===== config.mk =====
export PLATFORM = ihp-sg13g2
export DESIGN_NAME = ym3438_bus_if
export DESIGN_NICKNAME = d
export VERILOG_FILES = /design/src/rtl/ym3438_bus_if.sv
export SDC_FILE = /design/constraint.sdc
export NUM_CORES = 1
export LEC_CHECK = 0
export ABC_AREA = 1
export BUFFER_PORTS_ARGS = -buffer_cell sg13g2_buf_2
export CAP_MARGIN = 20
export CELL_PAD_IN_SITES_DETAIL_PLACEMENT = 1
export CELL_PAD_IN_SITES_GLOBAL_PLACEMENT = 2
export CORE_ASPECT_RATIO = 1.5
export CORE_UTILIZATION = 38
export CTS_CLUSTER_SIZE = 6
export DETAILED_ROUTE_END_ITERATION = 8
export PLACE_DENSITY_LB_ADDON = 0.1
export SETUP_SLACK_MARGIN = 0.15
export SYNTH_ARGS = -nofsm -noshare
export SYNTH_HDL_FRONTEND = slang
export SYNTH_SLANG_ARGS = --single-unit

===== constraint.sdc =====
create_clock -name MCLK -period 2 [get_ports MCLK]
set_clock_uncertainty 0.05 [all_clocks]
set_input_delay 0.4 -clock MCLK [delete_from_list [all_inputs] [get_ports MCLK]]
set_output_delay 0.4 -clock MCLK [all_outputs]
set_load 0.01 [all_outputs]

===== src/rtl/ym3438_bus_if.sv =====
// CPU-side write/status interface for the FM core.
// CPU bus writes are edge-detected and parked in address/data holding
// registers. They are then replayed onto the c1 internal cycle grid as
// one-internal-cycle strobes with the matching byte and bank bit. The block
// also keeps the busy counter and returns the registered status byte on reads.
module ym3438_bus_if #(
    parameter int BUSY_CYCLES = 32
) (
    input  logic       MCLK,
    input  logic       rst,
    input  logic       c1,
    input  logic       c2,
    input  logic       cpu_cs,
    input  logic       cpu_wr,
    input  logic       cpu_rd,
    input  logic [1:0] cpu_a,
    input  logic [7:0] cpu_din,
    input  logic       timer_a_flag,
    input  logic       timer_b_flag,
    output logic [7:0] cpu_dout,
    output logic [7:0] data,
    output logic       bank,
    output logic       write_addr_en,
    output logic       write_data_en,
    output logic       busy
);

    typedef enum logic [1:0] {
        S_IDLE,
        S_ADDR,
        S_DATA
    } state_t;

    localparam logic [5:0] BUSY_LOAD = 6'(BUSY_CYCLES);

    state_t     state;
    state_t     state_nxt;
    logic       wr_prev;
    logic       wr_ev;
    logic       addr_pend;
    logic       data_pend;
    logic       bank_hold;
    logic [7:0] addr_hold;
    logic [7:0] data_hold;
    logic [5:0] busy_cnt;
    logic       issue_addr;
    logic       issue_data;
    logic       unused_c2;

    // The strobe window is defined by c1 alone; c2 always falls inside it.
    assign unused_c2 = c2;

    // A held strobe produces a single event on its first cycle only.
    assign wr_ev = cpu_cs & cpu_wr & ~wr_prev;

    // Issue decision, taken only on c1 edges. After an address issue, a
    // pending data byte goes next; otherwise address has priority over data.
    always_comb begin
        state_nxt  = state;
        issue_addr = 1'b0;
        issue_data = 1'b0;
        if (c1) begin
            state_nxt = S_IDLE;
            if (state != S_ADDR && addr_pend) begin
                state_nxt  = S_ADDR;
                issue_addr = 1'b1;
            end else if (data_pend) begin
                state_nxt  = S_DATA;
                issue_data = 1'b1;
            end
        end
    end

    // Issue state register; the strobes decode directly from it.
    always_ff @(posedge MCLK) begin
        if (rst) begin
            state <= S_IDLE;
        end else begin
            state <= state_nxt;
        end
    end

    // Capture CPU writes. A new event on the same edge as an issue re-arms
    // the pend flag, so the later write is never lost.
    always_ff @(posedge MCLK) begin
        if (rst) begin
            wr_prev   <= 1'b0;
            addr_pend <= 1'b0;
            data_pend <= 1'b0;
            addr_hold <= 8'h00;
            data_hold <= 8'h00;
            bank_hold <= 1'b0;
        end else begin
            wr_prev <= cpu_cs & cpu_wr;
            if (issue_addr) begin
                addr_pend <= 1'b0;
            end
            if (issue_data) begin
                data_pend <= 1'b0;
            end
            if (wr_ev) begin
                if (!cpu_a[0]) begin
                    addr_hold <= cpu_din;
                    bank_hold <= cpu_a[1];
                    addr_pend <= 1'b1;
                end else begin
                    data_hold <= cpu_din;
                    data_pend <= 1'b1;
                end
            end
        end
    end

    // Byte and bank presented to register control; held between issues.
    always_ff @(posedge MCLK) begin
        if (rst) begin
            data <= 8'h00;
            bank <= 1'b0;
        end else if (issue_addr) begin
            data <= addr_hold;
            bank <= bank_hold;
        end else if (issue_data) begin
            data <= data_hold;
        end
    end

    // Busy counter: reloaded on every data issue, counts c1 pulses down to 0.
    always_ff @(posedge MCLK) begin
        if (rst) begin
            busy_cnt <= 6'd0;
        end else if (issue_data) begin
            busy_cnt <= BUSY_LOAD;
        end else if (c1 && busy_cnt != 6'd0) begin
            busy_cnt <= busy_cnt - 6'd1;
        end
    end

    // Registered status byte; zero whenever no read is in progress.
    always_ff @(posedge MCLK) begin
        if (rst) begin
            cpu_dout <= 8'h00;
        end else if (cpu_cs && cpu_rd) begin
            cpu_dout <= {busy, 5'b00000, timer_b_flag, timer_a_flag};
        end else begin
            cpu_dout <= 8'h00;
        end
    end

    assign write_addr_en = (state == S_ADDR);
    assign write_data_en = (state == S_DATA);
    assign busy          = (busy_cnt != 6'd0) | data_pend;

endmodule


Word-level counts from Yosys, hierarchy flattened --
Cells that the tools add are included.
Word-level totals: register bits 45, bits of input ports 19, output and inout bits 20, logic and storage cells 50
Cells by class: add/subtract/negate cells 1, equal/unequal tests 3, multiplexer cells 17, bitwise gates (word level) 6, reductions and logical operators 10
Operator list (count):
- $mux W8 | 2
- $mux W6 | 2
- $mux W1 | 11
- $reduce_bool A6 Y1 | 1
- $sub A6 B1 Y6 const B | 1
- $mux W2 | 2
- $reduce_and A2 Y1 | 2
- $reduce_bool A2 Y1 | 2
- $reduce_or A2 Y1 | 2
- $logic_and A1 B1 Y1 | 3
- $not A1 Y1 | 3
- $and A1 B1 Y1 | 2
- $eq A2 B1 Y1 const B | 1
- $eq A2 B2 Y1 const B | 1
- $ne A2 B1 Y1 const B | 1
- $or A1 B1 Y1 | 1

Longest topological paths before layout --
Gate-level depths: netlist of the first run.
depth after elaboration 7, mapped depth 8

Least setup slack after synthesis of the first run --
OpenSTA, ideal clock, no wires.
path type reg-to-output, start point register busy_cnt[0], end point output port busy, arrival 638 ps, data required time 1550 ps, slack 912 ps, stages on the path, launching flop included 5, path buffers 0, cells stage by stage dfrbpq_1 nor3_1 nand3_1 inv_1 nand2_1
On the way: longest elaborated chain between the ends 2
RTL lines:
- start: declaration | line 45 | logic [5:0] busy_cnt;
- start signal: assignment | line 134 | busy_cnt <= busy_cnt - 6'd1;
- $reduce_bool A6 Y1 | line 151 | assign busy = (busy_cnt != 6'd0) | data_pend;
- $or A1 B1 Y1 | line 151
- end: declaration | line 25 | output logic busy
Every way passes these cells.

Worst setup path after layout of the first run --
Same ends and word-level chain as after synthesis.

==> results.yml, run 1 <==
yosys:
  synth-xor-area-share_pct: 0.844
  yosys-top-cells-area: "dfrbpq_1 (57%), o21ai_1 (9.2%), a21oi_1 (7.6%)"
  synth_seq_cells: 40
  post_synth_and_or_nand_nor_area_fraction_pct: 14.7
  netlist.top_cell.by_area: "dfrbpq_1"
  synthMuxAreaShare_pct: 0
  synth_comb_area_leader: "compound AO/OA/AOI/OAI gates"
  synth_cell_type_count: 23
  synth_compound_gate_area_share_pct: 17.3
  synthesis.instances: 216
  synthTopCellsByCount: "dfrbpq_1 (40), o21ai_1 (35), a21oi_1 (29)"
  yosys_warnings: 1
  yosys.cell_count.top_type: "dfrbpq_1"
  yosysTopAreaCellShare_pct: 57.0
  synth_seq_area_share_pct: 57.0
  syn-cell-area_sq_um: 3440
  synth_area_per_cell_sq_um: 15.9
  synth_flop_cell: "dfrbpq_1"
setup_path:
  criticalPathCategory: "register to output port"
  element_type_at_the_critical_path_end: "output port"
  worst_r2r_startpoint: "state[1]"
  r2r_setup_slack_ns: 0.84
  worstPathMaxFanout: 6
  worst_setup_path_start_kind: "register"
  rr_worst_depth: 9
  critical_path_required_ns: 1.55
  worst-endpoint-arrival_ns: 1.06
  end_of_the_worst_register_to_register_path: "data[4]"
timing:
  rsz0062_at_grt: "no"
  final.period_utilization_pct: 75.6
  setup_ws_final_ns: 0.488
  timing.setup.tns_ns: 0
  max_fanout_violation_count: 0
  setup_viol: 0
  timing_worst_slew_pin_value_ns: 0.262
  maxSlewHeadroom_pct: 89.6
  finalCriticalPeriod_ns: 1.51
  maxClockFrequency_mhz: 661
  maxSlewViolCount: 0
  hold_viol: 0
route:
  post_detailed_route_via_to_cell_ratio: 4.82
  detailroute.via_count: 1447
  route.antenna.remaining_nets: 0
  drt_iter0_markers: 26
  dr.pass1.iters: 4
  detail_route.wirelength_um: 5900
  drt-wirelength-per-cell_um: 19.7
  route.detailed.drc: 0
floorplan:
  start_util_pct: 39.3
  die_extent_in_x_um: 113
  row_count: 30
  die-area_sq_um: 17100
  pin_count: 39
  well_tap_count: 0
  chip_height_um: 152
  placeableCoreArea_sq_um: 8760
clocking:
  clock_network_latency_to_the_later_pin_of_the_worst_skew_pair_ns: 0.23
  hold_bufs_at_cts: 0
  cts_buffers: 9
  clkSinkCount: 40
  htreeDepth: 3
  ctsResizeCount: 0
  clockRootBuffer: "buf_4"
  postCtsSetupBuffers: 0
  clk_transition_reported_paths_ns: 0.04
  cts_max_path_bufs: 2
  cts_tree: "built"
layout:
  final-seq-area_sq_um: 1960
  insertedDiodeCount: 0
  finish.net_count: 321
  final_layout_size_suffix_gt1_share_pct: 18.0
  multi_input_comb_area_sq_um: 1130
  n_fill_cell: 647
  final_area_sq_um: 4130
  fin_cells: 300
  area_growth_syn_to_layout_pct: 20.0
placed_design:
  placement.setup.worst_slack_ns: 0.519
  placed_cells_incl_taps: 291
  port_buffers: 32
  hpwl_um: 4690
  gp_congestion: 0.470
  place_area_sq_um: 4000
power:
  power.density_cell_area_nw_per_um2: 434
  max-vdd-ir-drop_mv: 2.35
  power_leakage_nw: 275
  power.total_mw: 1.79
global_routing:
  wire_length_of_the_first_global_routing_pass_um: 9600
  pin_count_of_the_biggest_net_entering_global_routing: 9
  vias_in_the_first_global_route: 1564
  groute.usage.overall_pct: 5.20
  globalRoute.totalOverflow: 0
  antenna_violations_before_repair: 0
run_status:
  status: "finished clean"
hold_path:
  worst_hold_path.num_cells: 2
  worstHoldStart: "data_hold[5]"
  min_delay_worst_endpoint: "data_hold[5]"
  min-delay-path-class: "register to register"
job:
  maxCapViolCount: 0
==> per-stage QoR <==
stage	utilization (%)	hold WS (ns)
floorplan	-	0.215
global placement	45.6	0.226
detailed placement	45.6	0.229
CTS	47.1	0.242
global route	47.1	0.253
finish	47.1	0.238
==> worst max-delay path, cell delays in order (launching register included) <==
cell and delay [ns]:
dfrbpq_1 0.22, nor3_1 0.12, nand3_1 0.25, inv_1 0.10
nand2_1 0.06, buf_2 0.09
==> sequential cells by signal, indices dropped and copies added, names as in the netlist <==
register,flops
data,8
wr_prev,1
addr_pend,1
busy_cnt,6
cpu_dout,3
addr_hold,8
data_pend,1
data_hold,8
bank,1
state,2
bank_hold,1
==> kinds of logic (layout without fill, tap and decap cells) <==
group | after synthesis | after routing
AND/OR/NAND/NOR | 62 | 62
AO/OA/AOI/OAI | 65 | 65
buffers and inverters | 45 | 86
flip-flops | 40 | 40
other | 2 | 45
XOR/XNOR | 2 | 2
==> final cells by class <==
type | instances | share of cell area [%]
flip-flops and latches | 40 | 47.5
multi-input cells | 129 | 27.3
repair buffers | 45 | 9.49
tie cells | 45 | 7.91
inverters | 32 | 4.62
clock buffers | 9 | 3.16
==> placed cells by master (no fill, tap or decap), types with 2 or more instances in the layout <==
cell	instances
dfrbpq_1	40
xnor2_1	2
nand2_2	4
tiehi	40
nand2_1	22
o21ai_1	35
buf_2	32
nor3_1	2
buf_4	10
buf_1	12
nand3_1	8
nor2_1	20
inv_4	2
inv_1	27
a21oi_1	29
nor2b_1	2
inv_2	3
tielo	5
==> layer usage <==
metal	share of wire [%]	global-route usage, %	routed length, um
Metal5	0	0	0
Metal4	0.14	0	8
Metal3	37	7.07	2170
Metal2	63	14.5	3720
==> worst max-delay path by stage <==
stage,end,start,slack [ns]
CTS,busy,busy_cnt[0],0.46
detailed placement,addr_hold[3],cpu_cs,0.52
floorplan,busy,busy_cnt[0],0.91
global placement,addr_hold[0],cpu_cs,0.54
global route,busy,busy_cnt[0],0.35
finish,busy,busy_cnt[0],0.49
==> report_power, final <==
| part | switching, mW | internal [mW] |
|---|---|---|
| Clock | 0.174 | 0.165 |
| Sequential | 0.0272 | 1.17 |
| Combinational | 0.162 | 0.0997 |
| Total | 0.363 | 1.43 |
(Power assumes the default switching activity.)
==> run 2, diff against run 1 <==
- CORE_UTILIZATION: 38 -> 36
- clock period: 2 -> 1.44 ns (I/O delays scaled with it)
==> results.yml, run 2 (synthesis results as in run 1) <==
layout:
  final_cell_mix: "tiehi (40), dfrbpq_1 (37), o21ai_1 (35), buf_2 (35), a21oi_1 (29)"
  final_common_cell: "tiehi"
  final_area_sq_um: 4210
  finish.net_count: 330
  fin_cells: 309
  area_growth_syn_to_layout_pct: 22.4
  final_layout_size_suffix_gt1_share_pct: 19.7
  insertedDiodeCount: 0
  biggestRegsByFlops: "addr_hold x8, data x8, data_hold x8"
timing:
  finalCriticalPeriod_ns: 1.18
  hold_viol: 0
  final.period_utilization_pct: 81.9
  timing_worst_slew_pin_value_ns: 0.325
  maxClockFrequency_mhz: 847
  setup_viol: 0
  max_fanout_violation_count: 0
  timing.setup.tns_ns: 0
  rsz0062_at_grt: "no"
  maxSlewHeadroom_pct: 87.1
  maxSlewViolCount: 0
floorplan:
  well_tap_count: 0
  pin_count: 39
  die_extent_in_x_um: 115
  placeableCoreArea_sq_um: 9280
  row_count: 31
  chip_height_um: 155
  start_util_pct: 37.1
  die-area_sq_um: 17800
hold_path:
  min-delay-path-class: "primary input to register"
route:
  post_detailed_route_via_to_cell_ratio: 4.88
  drt-wirelength-per-cell_um: 20.8
  dr.pass1.iters: 3
  detailroute.via_count: 1507
  route.antenna.remaining_nets: 0
  route.detailed.drc: 0
  drt_iter0_markers: 47
  detail_route.wirelength_um: 6430
clocking:
  clockRootBuffer: "buf_4"
  htreeDepth: 3
  clk_transition_reported_paths_ns: 0.04
  clkSinkCount: 40
  cts_buffers: 9
  cts_tree: "built"
  cts_max_path_bufs: 2
  clock_network_latency_to_the_later_pin_of_the_worst_skew_pair_ns: 0.23
placed_design:
  place_area_sq_um: 4030
  gp_congestion: 0.468
  placed_cells_incl_taps: 295
  hpwl_um: 5030
  port_buffers: 32
power:
  max-vdd-ir-drop_mv: 6.53
  power_switching_share_pct: 20.8
  power.density_cell_area_nw_per_um2: 608
  sequentialPowerShare_pct: 64.9
  power.internal_mw: 2.03
  clock_power_share_pct: 18.6
  power.net_switching_mw: 0.533
  power_leakage_nw: 304
  combinational_fraction_of_design_power_pct: 16.4
  power.total_mw: 2.56
setup_path:
  cell_with_the_largest_stage_delay_on_the_worst_path: "dfrbpq_2"
  worst-endpoint-arrival_ns: 0.84
  element_type_at_the_critical_path_end: "output port"
  worstPathCellList: "nor3_2 -> nand3_1 -> inv_1 -> nand2_1 -> buf_2"
  cp_num_buf_inv: 2
  worst_setup_path_start_kind: "register"
  criticalPathCategory: "register to output port"
  worstPathMaxFanout: 4
  critPathTopFamily: "simple AND/OR/NAND/NOR gates"
  critical_path_required_ns: 1.10
  critical_path.max_stage_delay_ns: 0.20
global_routing:
  groute.usage.overall_pct: 5.38
  antenna_violations_before_repair: 0
  pin_count_of_the_biggest_net_entering_global_routing: 9
  globalRoute.totalOverflow: 0
  vias_in_the_first_global_route: 1558
  wire_length_of_the_first_global_routing_pass_um: 10100
run_status:
  status: "finished clean"
job:
  maxCapViolCount: 0
[run 2: changes by cell type in the layout (fill, tap and decap cells not counted)]
| cell | previous run | this run |
|---|---|---|
| buf_1 | 12 | 18 |
| dfrbpq_2 | 0 | 3 |
| nor3_2 | 1 | 2 |
| nor3_1 | 2 | 1 |
| buf_2 | 32 | 35 |
| dfrbpq_1 | 40 | 37 |
[run 2: timing repair]
action                     in CTS  in global routing
gates resized for setup         0                  4
hold buffers                    0                  0
setup buffers                   0                  5
setup endpoints to repair       0                  1
[run 2: power by group through the flow]
stage	combinational, mW	clock [mW]	sequential [mW]
6_report	0.420	0.477	1.66
5_1_grt	0.481	0.539	1.67
4_1_cts	0.394	0.495	1.66
3_5_place_dp	0.392	0	1.68
3_3_place_gp	0.386	0	1.68
2_1_floorplan	0.257	0	1.67
[run 2: cell type report]
class                   instances  area (sq um)
fillers                       681          5070
clock buffers                   9           131
multi-input cells             129          1140
inverters                      32           191
flip-flops and latches         40          1970
repair buffers                 54           463
tie cells                      45           327
[run 2: worst paths after layout]
path	to	cells past startpoint	slack, ns	startpoint
worst max-delay path	busy	5	0.26	busy_cnt[0]
worst min-delay path	cpu_dout[0]	2	0.16	timer_a_flag
worst min register to register	data_hold[2]	2	0.24	data_hold[2]
worst max register to register	data[1]	8	0.32	state[1]
[run 2: routing by layer]
layer / share of wire [%] / track usage, % / routed length, um / up-vias
Metal1: - / - / - / 867
Metal4: 0.20 / 0 / 13 / 0
Metal3: 35 / 6.92 / 2260 / 6
Metal5: 0 / 0 / 0 / -
Metal2: 65 / 15.4 / 4150 / 634
[run 2: per-stage QoR]
step,setup slack (ns),hold slack [ns],util [%]
global route,0.151,0.134,45.4
detailed placement,0.177,0.230,43.4
global placement,0.188,0.225,43.4
finish,0.260,0.162,45.4
floorplan,0.464,0.215,-
CTS,0.168,0.150,44.8
==> run 3, diff against run 2 <==
- clock period: 1.44 -> 1.2 ns (I/O delays scaled with it)
==> results.yml, run 3 (synthesis results as in run 1) <==
run_status:
  status: "finished clean"
clocking:
  clkSinkCount: 40
  htreeDepth: 3
  hold_bufs_at_cts: 0
  clock_network_latency_to_the_later_pin_of_the_worst_skew_pair_ns: 0.23
  cts_max_path_bufs: 2
  cts_tree: "built"
  cts_buffers: 9
  clockRootBuffer: "buf_4"
  clk_transition_reported_paths_ns: 0.04
global_routing:
  vias_in_the_first_global_route: 1602
  pin_count_of_the_biggest_net_entering_global_routing: 9
  groute.usage.overall_pct: 5.37
  antenna_violations_before_repair: 0
  globalRoute.totalOverflow: 0
  wire_length_of_the_first_global_routing_pass_um: 10200
floorplan:
  start_util_pct: 37.1
  placeableCoreArea_sq_um: 9280
  chip_height_um: 155
  die_extent_in_x_um: 115
  die-area_sq_um: 17800
  pin_count: 39
  well_tap_count: 0
  row_count: 31
setup_path:
  critical_path.max_stage_delay_ns: 0.19
  worstPathMaxFanout: 2
  worst-endpoint-arrival_ns: 0.86
  worstPathCellList: "nor3_2 -> nand3_1 -> inv_2 -> nand2_2 -> buf_2"
  cell_with_the_largest_stage_delay_on_the_worst_path: "dfrbpq_2"
  worst_setup_path_start_kind: "register"
  criticalPathCategory: "register to output port"
  element_type_at_the_critical_path_end: "output port"
  critical_path_required_ns: 0.91
route:
  detailroute.via_count: 1499
  drt-wirelength-per-cell_um: 20.6
  metal4_wirelength_from_detailed_routing_um: 3
  route.detailed.drc: 0
  metal2Wirelength_um: 4290
  dr.pass1.iters: 4
  post_detailed_route_via_to_cell_ratio: 4.76
  routed-wl-metal3_um: 2180
  detail_route.wirelength_um: 6470
  route.antenna.remaining_nets: 0
  drt_iter0_markers: 67
power:
  power.density_cell_area_nw_per_um2: 750
  power.total_mw: 3.26
  power_leakage_nw: 295
  max-vdd-ir-drop_mv: 4.37
timing:
  max_fanout_violation_count: 0
  timing.setup.tns_ns: 0
  maxSlewHeadroom_pct: 92.8
  maxClockFrequency_mhz: 867
  rsz0062_at_grt: "yes"
  timing_worst_slew_pin_value_ns: 0.181
  final.period_utilization_pct: 96.1
  maxSlewViolCount: 0
  finalCriticalPeriod_ns: 1.15
  hold_viol: 0
  setup_viol: 0
  hold-worst-slack_ns: 0.108
layout:
  final_common_cell: "tiehi"
  final_cell_mix: "tiehi (40), buf_2 (38), dfrbpq_1 (37)"
  final_layout_size_suffix_gt1_share_pct: 24.4
  final_area_sq_um: 4350
  insertedDiodeCount: 0
  area_growth_syn_to_layout_pct: 26.4
  finish.net_count: 336
  biggestRegsByFlops: "addr_hold x8, data x8, data_hold x8"
placed_design:
  hpwl_um: 4860
  place_area_sq_um: 4050
  port_buffers: 32
  gp_congestion: 0.472
hold_path:
  min-delay-path-class: "primary input to register"
job:
  maxCapViolCount: 0
## run 3: power breakdown
part / switching [mW] / internal [mW]
sequential: 0.0389 / 1.95
combinational: 0.375 / 0.332
clock: 0.294 / 0.275
## run 3: layout make-up
| cell class | instances | area (sq um) |
|---|---|---|
| Clock buffer | 9 | 131 |
| Fill cell | 690 | 4930 |
| Inverter | 32 | 192 |
| Multi-Input combinational cell | 129 | 1160 |
| Sequential cell | 40 | 1970 |
| Tie cell | 45 | 327 |
| Timing Repair Buffer | 60 | 573 |
## run 3: timing repair
| action | 4_1_cts | 5_1_grt |
|---|---|---|
| pin swaps | 2 | 5 |
| gates cloned | 0 | 0 |
| setup endpoints to repair | 9 | 12 |
| setup buffers | 8 | 4 |
| endpoints found under the hold margin | 0 | 0 |
| gates resized for setup | 5 | 13 |
## run 3: metal layers
layer   GRT usage [%]  part of all wire [%]  vias to the layer above
Metal1              -                     -                      882
Metal2           15.4                    66                      613
Metal3           6.95                    34                        4
Metal4              0                 0.046                        0
Metal5              0                     0                        -
## run 3: stage by stage
stage                     setup slack, ns  instances  utilization, %
after floorplan                     0.272        259               -
after global placement             0.0587        294            43.6
after detailed placement           0.0477        294            43.6
after CTS                          0.0776        311            45.9
after global routing              -0.0382        315            46.9
final                              0.0468        315            46.9
## run 3: critical path, delay by kind of cell (launching register included)
kind	cells	cell delay [ns]
buffers and inverters	2	0.16
AND/OR/NAND/NOR	3	0.29
flip-flops	1	0.19
## run 3: path summary, 6_finish.rpt
| path | from | endpoint | slack, ns | depth (start not counted) |
|---|---|---|---|---|
| worst max-delay path | busy_cnt[1] | busy | 0.05 | 5 |
| worst max register to register | busy_cnt[1] | busy_cnt[0] | 0.10 | 9 |
| worst min register to register | data_hold[7] | data_hold[7] | 0.24 | 2 |
| worst min-delay path | timer_a_flag | cpu_dout[0] | 0.11 | 2 |
